### config.mk
export PLATFORM = asap7
export DESIGN_NAME = rle_encoder
export DESIGN_NICKNAME = d
export VERILOG_FILES = /design/src/rtl/rle_encoder.sv
export SDC_FILE = /design/constraint.sdc
export NUM_CORES = 1
export LEC_CHECK = 0
export ABC_AREA = 1
export BUFFER_PORTS_ARGS = -buffer_cell BUFx2_ASAP7_75t_R
export CORE_MARGIN = 1.2
export CORE_UTILIZATION = 30
export CORNER = TC
export DETAILED_ROUTE_END_ITERATION = 8
export SYNTH_ARGS = -nofsm -noshare
export SYNTH_HDL_FRONTEND = slang
export SYNTH_SLANG_ARGS = --single-unit
### constraint.sdc
# times in ps, capacitances in fF
create_clock -name clk -period 440 [get_ports clk]
set_input_delay 88 -clock clk [delete_from_list [all_inputs] [get_ports clk]]
set_output_delay 88 -clock clk [all_outputs]
set_load 3 [all_outputs]
### src/rtl/rle_encoder.sv
// Run-length encoder: folds identical consecutive RGB222 pixels into {run, colour}
// words and queues them in a small FIFO that accepts up to two words per cycle.
module rle_encoder #(
  parameter int MAX_RUN    = 991,
  parameter int FIFO_DEPTH = 4
) (
  input  logic        clk,
  input  logic        rstn,
  input  logic        pixel_valid,
  output logic        pixel_ready,
  input  logic [5:0]  pixel_colour,
  input  logic        pixel_last,
  input  logic        finish,
  output logic        word_valid,
  input  logic        word_ready,
  output logic [15:0] word_data,
  output logic        done
);

  localparam int AW = (FIFO_DEPTH > 1) ? $clog2(FIFO_DEPTH) : 1;
  localparam int CW = AW + 1;
  localparam int READY_LIM_I = FIFO_DEPTH - 2;
  localparam logic [CW-1:0] READY_LIM  = READY_LIM_I[CW-1:0];
  localparam logic [CW-1:0] FIFO_FULL  = FIFO_DEPTH[CW-1:0];
  localparam logic [9:0]    MAX_RUN_W  = MAX_RUN[9:0];
  localparam logic [15:0]   STOP_WORD  = 16'hFFC0;

  typedef enum logic [1:0] {
    S_IDLE = 2'd0,
    S_RUN  = 2'd1,
    S_DONE = 2'd2
  } state_t;

  state_t          r_state;
  logic [5:0]      r_colour;
  logic [9:0]      r_cnt;
  logic [15:0]     r_mem [FIFO_DEPTH];
  logic [AW-1:0]   r_wr_ptr;
  logic [AW-1:0]   r_rd_ptr;
  logic [CW-1:0]   r_count;
  logic            r_done;

  state_t          w_state_nxt;
  logic [5:0]      w_colour_nxt;
  logic [9:0]      w_cnt_nxt;
  logic [9:0]      w_cnt_inc;
  logic            w_acc;
  logic            w_full;
  logic            w_pop;
  logic            w_push0;
  logic            w_push1;
  logic [15:0]     w_word0;
  logic [15:0]     w_word1;
  logic [CW-1:0]   w_count_nxt;

  // The registered count is used on purpose: a same-cycle pop earns no credit.
  assign pixel_ready = (r_state != S_DONE) && !finish && (r_count <= READY_LIM);
  assign w_acc       = pixel_valid && pixel_ready;
  assign w_full      = (r_count == FIFO_FULL);
  assign w_pop       = word_ready && (r_count != {CW{1'b0}});
  assign w_cnt_inc   = r_cnt + 10'd1;
  assign w_count_nxt = r_count + CW'(w_push0) + CW'(w_push1) - CW'(w_pop);

  assign word_valid  = (r_count != {CW{1'b0}});
  assign word_data   = r_mem[r_rd_ptr];
  assign done        = r_done;

  // Next-state and push decode; word0 is always the older word when both push.
  always_comb begin
    w_state_nxt  = r_state;
    w_colour_nxt = r_colour;
    w_cnt_nxt    = r_cnt;
    w_push0      = 1'b0;
    w_push1      = 1'b0;
    w_word0      = 16'd0;
    w_word1      = 16'd0;
    case (r_state)
      S_IDLE: begin
        if (w_acc) begin
          if (pixel_last) begin
            w_push0 = 1'b1;
            w_word0 = {10'd1, pixel_colour};
          end else begin
            w_state_nxt  = S_RUN;
            w_cnt_nxt    = 10'd1;
            w_colour_nxt = pixel_colour;
          end
        end else if (finish && !w_full) begin
          w_push0     = 1'b1;
          w_word0     = STOP_WORD;
          w_state_nxt = S_DONE;
        end else begin
          w_state_nxt = S_IDLE;
        end
      end
      S_RUN: begin
        if (w_acc) begin
          if ((pixel_colour == r_colour) && (r_cnt < MAX_RUN_W)) begin
            if (pixel_last) begin
              w_push0     = 1'b1;
              w_word0     = {w_cnt_inc, r_colour};
              w_state_nxt = S_IDLE;
            end else begin
              w_cnt_nxt = w_cnt_inc;
            end
          end else begin
            w_push0 = 1'b1;
            w_word0 = {r_cnt, r_colour};
            if (pixel_last) begin
              w_push1     = 1'b1;
              w_word1     = {10'd1, pixel_colour};
              w_state_nxt = S_IDLE;
            end else begin
              w_cnt_nxt    = 10'd1;
              w_colour_nxt = pixel_colour;
            end
          end
        end else if (finish && !w_full) begin
          // Close the open run; the stop word follows from IDLE.
          w_push0     = 1'b1;
          w_word0     = {r_cnt, r_colour};
          w_state_nxt = S_IDLE;
        end else begin
          w_state_nxt = S_RUN;
        end
      end
      S_DONE: begin
        w_state_nxt = S_DONE;
      end
      default: begin
        w_state_nxt = S_IDLE;
      end
    endcase
  end

  // Encoder state, open run and the registered done flag.
  always_ff @(posedge clk or negedge rstn) begin
    if (!rstn) begin
      r_state  <= S_IDLE;
      r_colour <= 6'd0;
      r_cnt    <= 10'd0;
      r_done   <= 1'b0;
    end else begin
      r_state  <= w_state_nxt;
      r_colour <= w_colour_nxt;
      r_cnt    <= w_cnt_nxt;
      r_done   <= (w_state_nxt == S_DONE) && (w_count_nxt == {CW{1'b0}});
    end
  end

  // Output FIFO storage, pointers and occupancy.
  always_ff @(posedge clk or negedge rstn) begin
    if (!rstn) begin
      for (int i = 0; i < FIFO_DEPTH; i++) begin
        r_mem[i] <= 16'd0;
      end
      r_wr_ptr <= {AW{1'b0}};
      r_rd_ptr <= {AW{1'b0}};
      r_count  <= {CW{1'b0}};
    end else begin
      if (w_push0) begin
        r_mem[r_wr_ptr] <= w_word0;
      end
      if (w_push1) begin
        r_mem[r_wr_ptr + AW'(1)] <= w_word1;
      end
      r_wr_ptr <= r_wr_ptr + AW'(w_push0) + AW'(w_push1);
      r_rd_ptr <= r_rd_ptr + AW'(w_pop);
      r_count  <= w_count_nxt;
    end
  end

endmodule
# == Word-level counts from Yosys, hierarchy flattened ==
# Cells that the tools add are included.
# totals
word_cells,105
in_bits,12
ff_bits,90
out_inout_bits,19
# op_classes
add_sub_neg,8
n_lt_le_gt_ge,7
eq_ne,10
n_reduce_logical,17
mux,49
bitwise_logic,3
# op_table
op,count
2-to-1 mux 16 bit,13
bitwise mux 64 bit,2
2-to-1 mux 64 bit,2
demux 16 bit (select 2 bit),2
2-to-1 mux 10 bit,5
binary-select mux 16 bit (select 2 bit),1
case mux 16 bit (2 select lines),1
2-to-1 mux 6 bit,4
case mux 10 bit (2 select lines),1
case mux 6 bit (2 select lines),1
adder 10 x 1 -> 10 bit (second input constant),1
< comparator 10 bit (second input constant),1
2-to-1 mux 2 bit,5
>= comparator 3 bit (second input constant),3
logical AND 1 bit,9
2-to-1 mux 1 bit,9
inverter 2 -> 3 bit,3
inequality test 2 bit (second input constant),4
AND reduction 4 bit,2
2-to-1 mux 7 bit,1
adder 2 x 1 -> 2 bit,3
adder 3 x 1 -> 3 bit,2
== test 6 bit,1
< comparator 3 x 1 -> 1 bit (second input constant),2
other kinds (14),16

# == Depth between registers and ports, before layout ==
# Gate-level depths: netlist of the first run.
# logic_depth
word_depth,11
mapped_depth,16

# == Worst setup path before layout of the first run ==
# No wires, ideal clock.
# synth_timing
path_kind,input -> register
from,in pixel_colour[1]
to,reg r_count[2]
path_stages,14
path_buffers,2
slack_ps,-9.0
setup_time_ps,27.7
required_ps,412.3
arrival_ps,421.3
cell_sequence,BUFx3 XNOR2x1 NOR2x1 NAND3x1 OAI21x1 NAND2x1 AOI21x1 BUFx6f XOR2x2 FAx1 INVx1 NAND3x1 AOI21x1 NOR2x2
# synth_between
elab_chain_cells,8
word_cells_on_any_way,11
cone_classes,add/sub: 3; eq/ne: 1; mux: 6; reduce/logical: 1
# synth_rtl
element,line_no,text
from (decl),11,"input logic [5:0] pixel_colour,"
== test 6 bit *,98,if ((pixel_colour == r_colour) && (r_cnt < MAX_RUN_W)) begin
logical AND 1 bit *,98,
2-to-1 mux 1 bit,98,
2-to-1 mux 1 bit,97,if (w_acc) begin
case mux 1 bit (2 select lines),77,case (r_state)
adder 3 x 1 -> 3 bit,62,assign w_count_nxt = r_count + CW'(w_push0) + CW'(w_push1) - CW'(w_pop);
adder 3 x 1 -> 3 bit *,62,
subtractor 3 x 1 -> 3 bit *,62,
named net w_count_nxt[2],54,logic [CW-1:0] w_count_nxt;
to (signal assigned),159,r_count <= {CW{1'b0}};
to (signal assigned),169,r_count <= w_count_nxt;
to (decl),40,logic [CW-1:0] r_count;
# Mark *: on every way through the listed nets, which the timed path passes. The rest lies on a longest branch.
# A chain may end at the register's enable or synchronous reset.

# == Worst setup path in the final report of the first run ==
# layout_timing
from,reg r_state[0]
to,reg r_done (netlist: done)
# layout_between
elab_chain_cells,11
word_cells_on_any_way,23
cone_classes,add/sub: 3; eq/ne: 4; mux: 10; reduce/logical: 6
# layout_rtl
element,line_no,text
from (decl),34,state_t r_state;
from (signal assigned),144,r_state <= w_state_nxt;
inequality test 2 bit,57,assign pixel_ready = (r_state != S_DONE) && !finish && (r_count <= READY_LIM);
logical AND 1 bit (2 in series),57,
logical AND 1 bit,58,assign w_acc = pixel_valid && pixel_ready;
"2-to-1 mux 1 bit, on equally long branches","97, 79",
case mux 1 bit (2 select lines),77,
adder 3 x 1 -> 3 bit,62,
adder 3 x 1 -> 3 bit *,62,
subtractor 3 x 1 -> 3 bit *,62,
named net w_count_nxt[0],54,
zero test 3 bit *,147,r_done <= (w_state_nxt == S_DONE) && (w_count_nxt == {CW{1'b0}});
logical AND 1 bit *,147,
to (signal assigned),147,
to (decl),41,logic r_done;
# Marked as above.

==> results of run 1 <==
==> metal layers <==
metal	GRT usage	routed length (um)	up-vias	share of wire
M1	-	-	2028	-
M2	0.145	721	3131	0.43
M3	0.109	790	261	0.47
M4	0.0126	128	31	0.077
M5	0.0128	25	0	0.015
M6	0	0	0	0
M7	0	0	-	0
==> cells by family after synthesis <==
family,share of synthesized area
compound gates,0.304
xor+xnor,0.0487
fa+ha+maj,0.00505
buf+inv,0.0716
flops,0.422
other cells,0.000541
simple gates,0.148
==> path summary, 6_finish.rpt <==
kind | to | slack [ps]
setup / recovery | done$_DFF_PN0_ | 27
hold / removal | r_colour[4]$_DFFE_PN0P_ | 29
setup reg to reg | done$_DFF_PN0_ | 27
hold reg to reg | r_mem[48]$_DFF_PN0_ | 55
max in group asynchronous | r_mem[28]$_DFF_PN0_ | 306
min in group clk | r_mem[48]$_DFF_PN0_ | 55
==> worst register-to-register path, stage by stage, from the launching register on <==
cell and delay (ps):
DFFASRHQNx1_ASAP7_75t_R 87, NAND2x2_ASAP7_75t_R 33, AND4x2_ASAP7_75t_R 53, NAND2x1_ASAP7_75t_R 22
OAI21x1_ASAP7_75t_R 25, AOI21x1_ASAP7_75t_R 18, XOR2x2_ASAP7_75t_R 39, FAx1_ASAP7_75t_R 63
AOI21x1_ASAP7_75t_R 27, NAND3x1_ASAP7_75t_R 18, NOR2x2_ASAP7_75t_R 11
==> report_power, final <==
part | internal, W | switching [W]
clock | 0.0000478 | 0.0000941
combinational | 0.000134 | 0.000181
sequential | 0.000204 | 0.00000520
total | 0.000385 | 0.000280
==> metrics by stage <==
| step | setup WS (ps) | hold slack, ps |
|---|---|---|
| finish | 27.1 | 28.7 |
| global route | 9.21 | 32.7 |
| CTS | 27.1 | 35.1 |
| detailed placement | 26.3 | 56.0 |
| global placement | 23.8 | 55.9 |
| floorplan | -5.08 | 53.9 |
==> flip-flops by register name (all words and copies together), names as in the netlist <==
register	cells
r_count	3
r_colour	6
r_state	2
r_wr_ptr	2
done	1
r_mem	64
r_cnt	10
r_rd_ptr	2
==> synthesized netlist by cell type, drive strengths merged (9+ instances only) <==
| library cell | count |
|---|---|
| AND3 | 12 |
| NOR2 | 32 |
| INV | 69 |
| BUF | 27 |
| OAI21 | 20 |
| DFFASRHQN | 90 |
| AO221 | 9 |
| NAND2 | 44 |
| XOR2 | 17 |
| OAI22 | 42 |
| AO21 | 88 |
| AOI22 | 18 |
| OA21 | 22 |
| AOI21 | 9 |
| AND2 | 14 |
==> layout make-up <==
| class | count | area [sq um] |
|---|---|---|
| fillers | 1297 | 173 |
| multi-input cells | 361 | 40.9 |
| flip-flops and latches | 90 | 34.1 |
| repair buffers | 51 | 4.16 |
| tie cells | 90 | 3.94 |
| well taps | 120 | 3.50 |
| inverters | 69 | 3.22 |
| clock buffers | 10 | 0.991 |
| clock inverters | 6 | 0.831 |
==> results summary, run 1 <==
The run finished with clean final reports. For this run, the register share of the synthesized area comes to 0.422. The placed instance count is 781.

The non-filler instance count after layout came out at 797. The total of hold buffers inserted after clock tree synthesis is 0. The proportion of layout cells with a drive suffix above 1 came out at 0.219.

The overall power came out at 0.000666 W. The total count of hold-check failures in the final report came out at 0. The sum of negative setup slack is 0 ps. The placeable core region came out at 265 sq um. Of all cell types, the one taking the most synthesized area is DFFASRHQNx1_ASAP7_75t_R. The critical path arrival is 463 ps. The cell sitting at the root of the clock tree is a BUFx4_ASAP7_75t_R. Tracing the worst setup path back leads to its startpoint at r_state[0]$_DFF_PN0_. The relative area change from synthesis to final layout is 13.4%.

The global router's overall resource usage came out at 0.0572. The post-cts gate resize count is 0. The number of buffers added by the clock tree synthesis step is 9. The number of input and output port buffers inserted is 30. The ratio of total power to cell area came out at 7270 mW/mm^2. The count of routing violations after the opening detailed-route iteration is 62. The final critical path time including I/O delays and setup came out at 413 ps.

The repair_antennas step left the layout with diodes totalling 0. The total overflow left after global routing is 0. The clock edge transition at the registers on the reported setup and hold paths came out at 30 ps. Detailed placement ended at an HPWL of 1200 um.

The path class of the tightest hold or removal check is in2async. The post-route standard cell area excluding fillers is 91.6 sq um. The clock drives 90 sinks. In the layout the commonest cells are DFFASRHQNx1_ASAP7_75t_R, TIEHIx1_ASAP7_75t_R, AO21x1_ASAP7_75t_R. The most numerous cell on the critical path is AOI21x1_ASAP7_75t_R.

STA classifies the critical path endpoint as a register. The routed design has 1670 um of wire. The worst-case clock skew came out at 4.99 ps. The number of warnings printed during yosys synthesis came out at 1. The floorplan step defined a die boundary enclosing 354 sq um.

The count of cell types in the netlist came out at 36. STA classifies the critical path startpoint as a register. The via total after detailed routing came out at 5451. The mean post-synth cell area is 0.147 sq um. The maximum VDD drop came out at 2.82 mV. The final cell utilization of the core is 0.346. TritonCTS built the clock tree.

The worst pin sits at a relative slew slack of 0.456. The area share of the largest cell type after synthesis came out at 0.422. The max-slew violation count is 0. The post-detailed-route count of antenna-violating nets came out at 0. The cell row count came out at 60.

At the later pin of the worst-skew pair, clock insertion delay measures 67 ps. Summed over all cells, the static leakage comes to 71.1 nW. The total I/O pin count came out at 31.

The number of global-route vias before repair came to 4905. The slowest library cell on the worst path is DFFASRHQNx1_ASAP7_75t_R. The height of the chip is 18.8 um.

The logic depth of the worst register-to-register path is 10. The number of remaining DRC errors is 0. The wire length of the first global-routing pass is 2660 um. The count of H-tree levels built during CTS came out at 3. Based on the critical path, the design can be clocked at up to 2420 MHz.

The required arrival time at the worst endpoint came out at 490 ps. The first-pass iteration count of the detailed router came out at 4. By area the synthesized netlist is led by DFFASRHQNx1_ASAP7_75t_R, AO21x1_ASAP7_75t_R, OAI22x1_ASAP7_75t_R, NAND2x1_ASAP7_75t_R, XOR2x2_ASAP7_75t_R.

The critical path is of the reg2reg type. Setup repair after global routing left no endpoint under its margin. The starting density of the core came out at 0.305. The buffering stage count on the worst path with inverters included came out at 0. The number of buffers inserted to repair setup after CTS is 0. The pin count of the biggest net entering global routing came out at 48. The largest stage delay on the critical path is 87 ps. The portion of the clock cycle consumed by the worst path in the final layout is 0.938. After detailed routing, the number of vias per cell comes to 6.84. Once placement finished, the instance area stood at 89.8 sq um. The number of nets in the finished design came out at 686. In the synthesized netlist the dominant register cell turns out to be DFFASRHQNx1_ASAP7_75t_R. The flip-flop and latch count after synthesis came out at 90. The number of buffers on the longest clock path came out at 2. The kind of cell adding the most delay to the critical path is simple AND/OR/NAND/NOR gates. The global placer's final weighted congestion came out at 0.538. The cell area after technology mapping is 80.8 sq um. The post-detailed-route wirelength per cell is 2.09 um. The fraction of synthesis flops using an asynchronous set or reset pin is 1.00.

The logic depth of the worst path, buffers included came out at 10. The measured slew at the worst slew-check pin came out at 174 ps. The max capacitance violation total came out at 0. The largest fanout on the critical path came out at 6. The worst register-to-register path begins at r_state[0]$_DFF_PN0_.

The signal on the critical path passes through NAND2x2, AND4x2, NAND2x1, OAI21x1, AOI21x1, XOR2x2, FAx1, AOI21x1, NAND3x1, NOR2x2. After technology mapping, the gate count stands at 548. Measured along the x axis, the die boundary spans 18.8 um. Setup violations remaining at the end of the flow were counted as 0.
Note: power is estimated with default switching activity, not from simulation.
==> run 2, diff against run 1 <==
==> constraint.sdc (replaced) <==
# times in ps, capacitances in fF
create_clock -name clk -period 400 [get_ports clk]
set_input_delay 80 -clock clk [delete_from_list [all_inputs] [get_ports clk]]
set_output_delay 80 -clock clk [all_outputs]
set_load 3 [all_outputs]
==> run 2 against run 1 <==
Via count up 1.0%. Clock skew fell by 0.18 ps. Global-route usage hardly changed. Sequential share of layout area is 1.1 points lower. Worst hold slack worse by 11 ps. First-iteration DRC count grew 73%. Combinational power up 11%. Count of clock-buffer cells in the layout unchanged. Power increased by 11%. Clock power is 13% higher. Register-to-register slack got worse by 12 ps. Final cell count grew 3.6%. Largest power group unchanged.
==> results summary, run 2 (synthesis gave the netlist of run 1 again) <==
The total grt overflow is 0 (unchanged). The height of the chip came out at 18.8 um (unchanged). The ratio of total power to cell area is 7860 mW/mm^2 (was 7270 mW/mm^2). The worst max-slew margin expressed relative to the limit came out at 0.447 (was 0.456). The post-detailed-route via-to-cell ratio is 6.67 (was 6.84).

The top layer reached by signal wires is M5 (unchanged). The placed standard-cell area came out at 92.0 sq um (was 89.8 sq um). The largest stage delay on the critical path came to 71 ps (was 87 ps).

The post-detailed-route count of antenna-violating nets is 0 (unchanged). The length of routed M4 wiring is 104 um (was 128 um). The number of buffers added by the clock tree synthesis step was 9 (unchanged).

The total count of hold-check failures in the final report came out at 0 (unchanged). The critical path arrival is 433 ps (was 463 ps). The slowest library cell on the worst path is DFFASRHQNx1_ASAP7_75t_R (unchanged).

The pre-CTS worst setup slack came out at 3.51 ps (was 26.3 ps). Most frequent cells in the layout: DFFASRHQNx1_ASAP7_75t_R, TIEHIx1_ASAP7_75t_R, AO21x1_ASAP7_75t_R (unchanged). The class of the tightest hold or removal check is in2async (unchanged). The number of nets in the finished design is 715 (was 686). The portion of the clock cycle consumed by the worst path in the final layout came out at 0.962 (was 0.938). The count of H-tree levels built during CTS came out at 3 (unchanged). The nature of the critical path startpoint is a register (unchanged). The slack of the worst reg-to-reg path came out at 15 ps (was 27 ps). The worst-case clock skew came out at 4.81 ps (was 4.99 ps). The largest register by flop count is r_mem (unchanged). The number of buffers inserted to repair setup after CTS is 0 (unchanged). The count of routing violations after the opening detailed-route iteration is 107 (was 62).

The post-DP HPWL came out at 1220 um (was 1200 um). The final cell utilization of the core came out at 0.356 (was 0.346). The wire length of the first global-routing pass came out at 2630 um (was 2660 um). The via total after detailed routing is 5506 (was 5451). The post-detailed-route wirelength per cell came out at 2.02 um (was 2.09 um). The buffering stage count on the worst path with inverters included is 2 (was 0). The total clock sinks is 90 (unchanged). The kind of capture point of the worst setup path is a register (unchanged). The total I/O pin count came out at 31 (unchanged).

The post-route standard cell area excluding fillers came to 94.3 sq um (was 91.6 sq um). The total of hold buffers inserted after clock tree synthesis came to 0 (unchanged). The first-pass iteration count of the detailed router came out at 4 (unchanged). The number of input and output port buffers inserted came out at 30 (unchanged).

The setup-violating endpoint count in the final report was 0 (unchanged). The global placer's final weighted congestion came out at 0.544 (was 0.538). The post-layout worst setup margin was 15.2 ps (was 27.1 ps). The clock edge transition at the registers on the reported setup and hold paths is 29 ps (was 30 ps). The post-cts gate resize count is 0 (unchanged). The overall power came to 0.000742 W (was 0.000666 W). Sequence of cells on the critical path: INVx2, NAND2x2, AND4x2, NAND2x2, OAI21x1, AOI21x1, XOR2x2, FAx1, INVx1, OAI21x1, AOI21x1, NOR2x2, NOR2x2 (was NAND2x2, AND4x2, NAND2x1, OAI21x1, AOI21x1, XOR2x2, FAx1, AOI21x1, NAND3x1, NOR2x2).

Unrepaired setup endpoints after global routing: no (unchanged). The final critical path time including I/O delays and setup came out at 385 ps (was 413 ps). The relative area change from synthesis to final layout came out at 16.8% (was 13.4%).

The highest attainable clock frequency came out at 2600 MHz (was 2420 MHz). The launch point of the worst reg-to-reg path is r_state[1]$_DFF_PN0_ (was r_state[0]$_DFF_PN0_). The terminus of the critical flop-to-flop path is done$_DFF_PN0_ (unchanged). The proportion of layout cells with a drive suffix above 1 is 0.252 (was 0.219). The required arrival time at the worst endpoint was 448 ps (was 490 ps). The number of diodes added for antenna fixing came out at 0 (unchanged).

The cell row count came out at 60 (unchanged). The number of remaining DRC errors came out at 0 (unchanged). The number of buffers on the longest clock path is 2 (unchanged). The total detailed-routing wirelength came out at 1670 um (about the same).

The largest fanout on the critical path came to 6 (unchanged). The wire length on M2 is 700 um (was 721 um). The global router's overall resource usage came to 0.0569 (was 0.0572). The CTS tree is done (unchanged). The clock latency on the worst-skew pair is 66 ps (was 67 ps). Largest registers ranked by flip-flop count: r_mem x64, r_cnt x10, r_colour x6 (unchanged). The starting density of the core was 0.305 (unchanged). The max capacitance violation total is 0 (unchanged). The die span in x came to 18.8 um (unchanged).

The M3 wirelength from detailed routing is 820 um (was 790 um). The measured slew at the worst slew-check pin was 177 ps (was 174 ps). The sum of negative setup slack came out at 0 ps (unchanged).

Outcome: completed (unchanged). The CTS root buffer is BUFx4_ASAP7_75t_R (unchanged). The critical path start-end classification was reg2reg (unchanged). The placeable core region came out at 265 sq um (unchanged). The pin count of the biggest net entering global routing came out at 50 (was 48). The flip-flop count of the largest register, all copies and words added came to 64 (unchanged). The number of global-route vias before repair came out at 4852 (was 4905). The die area is 354 sq um (unchanged). The maximum VDD drop came out at 2.47 mV (was 2.82 mV). The kind of cell adding the most delay to the critical path is simple AND/OR/NAND/NOR gates (unchanged). The logic depth of the worst register-to-register path came out at 13 (was 10). The fill cell total of the finished layout came out at 1284 (was 1297). The max-slew violation count came to 0 (unchanged). The static leakage power is 77.2 nW (was 71.1 nW).
run 2: how the worst max path moves through the flow:
stage,start,depth (start not counted),end
3_3_place_gp,finish,11,done$_DFF_PN0_
5_1_grt,r_state[1]$_DFF_PN0_,13,done$_DFF_PN0_
6_report,r_state[1]$_DFF_PN0_,13,done$_DFF_PN0_
4_1_cts,r_state[1]$_DFF_PN0_,11,done$_DFF_PN0_
2_1_floorplan,r_cnt[0]$_DFFE_PN0P_,13,r_count[2]$_DFF_PN0_
3_5_place_dp,finish,11,done$_DFF_PN0_
run 2: per-stage QoR:
| stage | hold slack [ps] | instances |
|---|---|---|
| 5_1_grt | 22.7 | 826 |
| 3_5_place_dp | 56.4 | 805 |
| 2_1_floorplan | 53.9 | 637 |
| 6_report | 17.7 | 826 |
| 3_3_place_gp | 56.0 | 805 |
| 4_1_cts | 27.9 | 821 |
run 2: cell type report:
cell class	instances	area [sq um]	share of cell area
inverters	69	3.22	0.0342
clock inverters	6	0.787	0.00834
repair buffers	80	6.75	0.0715
clock buffers	10	1.12	0.0119
multi-input cells	361	40.9	0.434
tie cells	90	3.94	0.0417
well taps	120	3.50	0.0371
flip-flops and latches	90	34.1	0.362
run 2: power breakdown:
| group | switching [W] | total, W | internal, W | leakage, nW |
|---|---|---|---|---|
| registers | 0.00000574 | 0.000230 | 0.000224 | 17.2 |
| logic | 0.000200 | 0.000351 | 0.000151 | 57.9 |
| clock network | 0.000100 | 0.000160 | 0.0000599 | 2.09 |
run 2: routing by layer:
metal / global-route usage / up-vias
M2: 0.139 / 3169
M7: 0 / -
M4: 0.0101 / 30
M5: 0.0174 / 0
M1: - / 2086
M3: 0.111 / 221
M6: 0 / 0
run 2: worst register-to-register path: cells and delay by family (launching register included):
kind / cells / stage delay [ps]
AOI/OAI and AO/OA: 4 / 71
xor gates and xnor gates: 1 / 39
buffers and inverters: 2 / 48
adders and majority gates: 1 / 21
and+or+nand+nor: 5 / 116
DFF: 1 / 71
==> run 3, diff against run 2 <==
--- a/config.mk
+++ b/config.mk
@@ -10,6 +10,7 @@
 export CORE_MARGIN = 1.2
 export CORE_UTILIZATION = 30
 export CORNER = TC
+export CTS_BUF_LIST = BUFx16f_ASAP7_75t_R
 export DETAILED_ROUTE_END_ITERATION = 8
 export SYNTH_ARGS = -nofsm -noshare
 export SYNTH_HDL_FRONTEND = slang
==> run 3 against run 2 <==
Register-to-register slack better by 4 ps. Die area unchanged. Non-clock buffer count unchanged. Power up 17%. Setup slack better by 4.4 ps. Wire length up 0.30%. Fmax up 1.2%. Critical path type unchanged.
==> results summary, run 3 (synthesis gave the netlist of run 1 again) <==
The critical path start-end classification is reg2reg (unchanged). The highest attainable clock frequency came out at 2630 MHz (was 2600 MHz). The number of nets in the finished design is 715 (unchanged). The die span in x is 18.8 um (unchanged). The max capacitance violation total is 0 (unchanged).

The placeable core region came out at 265 sq um (unchanged). The die area is 354 sq um (unchanged). The number of buffers inserted to repair setup after CTS is 0 (unchanged). The final critical path time including I/O delays and setup came out at 380 ps (was 385 ps). The number of diodes added for antenna fixing was 0 (unchanged).

The measured slew at the worst slew-check pin is 176 ps (was 177 ps). The cell row count is 60 (unchanged). The max-slew violation count was 0 (unchanged). The post-DP HPWL is 1220 um (unchanged).

The final cell utilization of the core is 0.363 (was 0.356). The flip-flop count of the largest register, all copies and words added is 64 (unchanged). The total I/O pin count was 31 (unchanged). Most frequent cells in the layout: DFFASRHQNx1_ASAP7_75t_R, TIEHIx1_ASAP7_75t_R, AO21x1_ASAP7_75t_R (unchanged). The slack of the worst reg-to-reg path came out at 20 ps (was 15 ps). The relative area change from synthesis to final layout came out at 19.0% (was 16.8%).

The total clock sinks is 90 (unchanged). The class of the tightest hold or removal check was in2async (unchanged). The count of routing violations after the opening detailed-route iteration is 95 (was 107). The first-pass iteration count of the detailed router came out at 4 (unchanged). The CTS root buffer is BUFx16f_ASAP7_75t_R (was BUFx4_ASAP7_75t_R). The number of input and output port buffers inserted was 30 (unchanged).

The critical path arrival came out at 410 ps (was 433 ps). The final hold slack is 38.4 ps (was 17.7 ps). The number of global-route vias before repair came out at 4844 (was 4852). The total grt overflow is 0 (unchanged).

The via total after detailed routing came to 5553 (was 5506). The number of buffers added by the clock tree synthesis step is 9 (unchanged). The nature of the critical path startpoint was a register (unchanged). The portion of the clock cycle consumed by the worst path in the final layout is 0.951 (was 0.962). The worst-case clock skew is 4.52 ps (was 4.81 ps). The largest fanout on the critical path is 6 (unchanged). The largest register by flop count is r_mem (unchanged). The total count of hold-check failures in the final report is 0 (unchanged).

The launch point of the worst reg-to-reg path is r_state[1]$_DFF_PN0_ (unchanged). The starting density of the core is 0.305 (unchanged). The post-detailed-route count of antenna-violating nets came out at 0 (unchanged).

The wire length of the first global-routing pass was 2630 um (about the same). The setup-violating endpoint count in the final report came out at 0 (unchanged). The proportion of layout cells with a drive suffix above 1 is 0.252 (unchanged).

The number of remaining DRC errors is 0 (unchanged). The kind of capture point of the worst setup path is a register (unchanged). The height of the chip came out at 18.8 um (unchanged).

The total detailed-routing wirelength is 1670 um (about the same). The CTS tree is done (unchanged). The global placer's final weighted congestion came out at 0.544 (unchanged). The post-detailed-route wirelength per cell is 2.02 um (about the same). The slowest library cell on the worst path was DFFASRHQNx1_ASAP7_75t_R (unchanged). The static leakage power is 80.4 nW (was 77.2 nW). The largest stage delay on the critical path came out at 65 ps (was 71 ps). The terminus of the critical flop-to-flop path is done$_DFF_PN0_ (unchanged).

The worst max-slew margin expressed relative to the limit came out at 0.449 (was 0.447). The maximum VDD drop is 3.76 mV (was 2.47 mV). The sum of negative setup slack is 0 ps (unchanged).

The total of hold buffers inserted after clock tree synthesis was 0 (unchanged). The pin count of the biggest net entering global routing is 50 (unchanged). Unrepaired setup endpoints after global routing: no (unchanged). The post-cts gate resize count came to 0 (unchanged). The clock latency on the worst-skew pair is 49 ps (was 66 ps). The count of H-tree levels built during CTS is 3 (unchanged).

The post-detailed-route via-to-cell ratio is 6.72 (was 6.67). The required arrival time at the worst endpoint came out at 430 ps (was 448 ps). The global router's overall resource usage came out at 0.0574 (was 0.0569).

The ratio of total power to cell area is 9010 mW/mm^2 (was 7860 mW/mm^2). The clock edge transition at the registers on the reported setup and hold paths is 12 ps (was 29 ps). The number of buffers on the longest clock path is 2 (unchanged). Outcome: completed (unchanged). Sequence of cells on the critical path: INVx2, NAND2x2, AND4x2, NAND2x2, OAI21x1, AOI21x1, XOR2x2, FAx1, INVx1, OAI21x1, AOI21x1, NOR2x2, NOR2x2 (unchanged). Largest registers ranked by flip-flop count: r_mem x64, r_cnt x10, r_colour x6 (unchanged). The logic depth of the worst register-to-register path is 13 (unchanged).
[run 3: cell count changes in the layout (fill, tap and decap cells not counted)]
cell	delta
BUFx10_ASAP7_75t_R	-1
BUFx16f_ASAP7_75t_R	+9
BUFx4_ASAP7_75t_R	-9
INVx2_ASAP7_75t_R	+1
[run 3: routing by layer]
| metal | vias to the layer above | wire length, um | global-route usage |
|---|---|---|---|
| M5 | 0 | 42 | 0.0197 |
| M7 | - | 0 | 0 |
| M3 | 239 | 825 | 0.112 |
| M6 | 0 | 0 | 0 |
| M4 | 32 | 110 | 0.0111 |
| M1 | 2086 | - | - |
| M2 | 3196 | 691 | 0.138 |
[run 3: critical path: cells and delay by family, from the launching register on]
| kind | cells | cell delay [ps] |
|---|---|---|
| compound gates | 4 | 71 |
| xor+xnor | 1 | 39 |
| fa+ha+maj | 1 | 21 |
| buf+inv | 2 | 48 |
| flops | 1 | 65 |
| simple gates | 5 | 114 |
[run 3: how the worst max path moves through the flow]
stage | slack (ps) | start | end | cells past startpoint
after CTS | 11 | r_state[1]$_DFF_PN0_ | done$_DFF_PN0_ | 11
after global placement | 6 | finish | done$_DFF_PN0_ | 11
after detailed placement | 4 | finish | done$_DFF_PN0_ | 11
final | 20 | r_state[1]$_DFF_PN0_ | done$_DFF_PN0_ | 13
after floorplan | -39 | r_cnt[0]$_DFFE_PN0P_ | r_count[2]$_DFF_PN0_ | 13
after global routing | 4 | r_state[1]$_DFF_PN0_ | done$_DFF_PN0_ | 13
[run 3: report_power, final]
group	leakage (nW)	internal, W	switching [W]
registers	17.2	0.000227	0.00000577
logic	57.9	0.000151	0.000201
clock network	5.36	0.000164	0.000118
[run 3: final cells by class]
type | instances | area (sq um)
clock buffer | 9 | 2.89
clock inverter | 7 | 0.846
fill | 1280 | 169
inverter | 69 | 3.22
multi-input combinational | 361 | 40.9
sequential | 90 | 34.1
tap | 120 | 3.50
tie | 90 | 3.94
timing repair buffer | 80 | 6.75
[run 3: stage by stage]
stage | std cells | power, W | instance area (sq um) | worst slack (ps)
6_report | 826 | 0.000867 | 96.2 | 19.6
5_1_grt | 826 | 0.000899 | 96.2 | 3.66
4_1_cts | 821 | 0.000872 | 95.7 | 11.5
3_5_place_dp | 805 | 0.000590 | 92.0 | 3.51
3_3_place_gp | 805 | 0.000589 | 92.0 | 5.65
2_1_floorplan | 637 | 0.000518 | 84.9 | -38.7
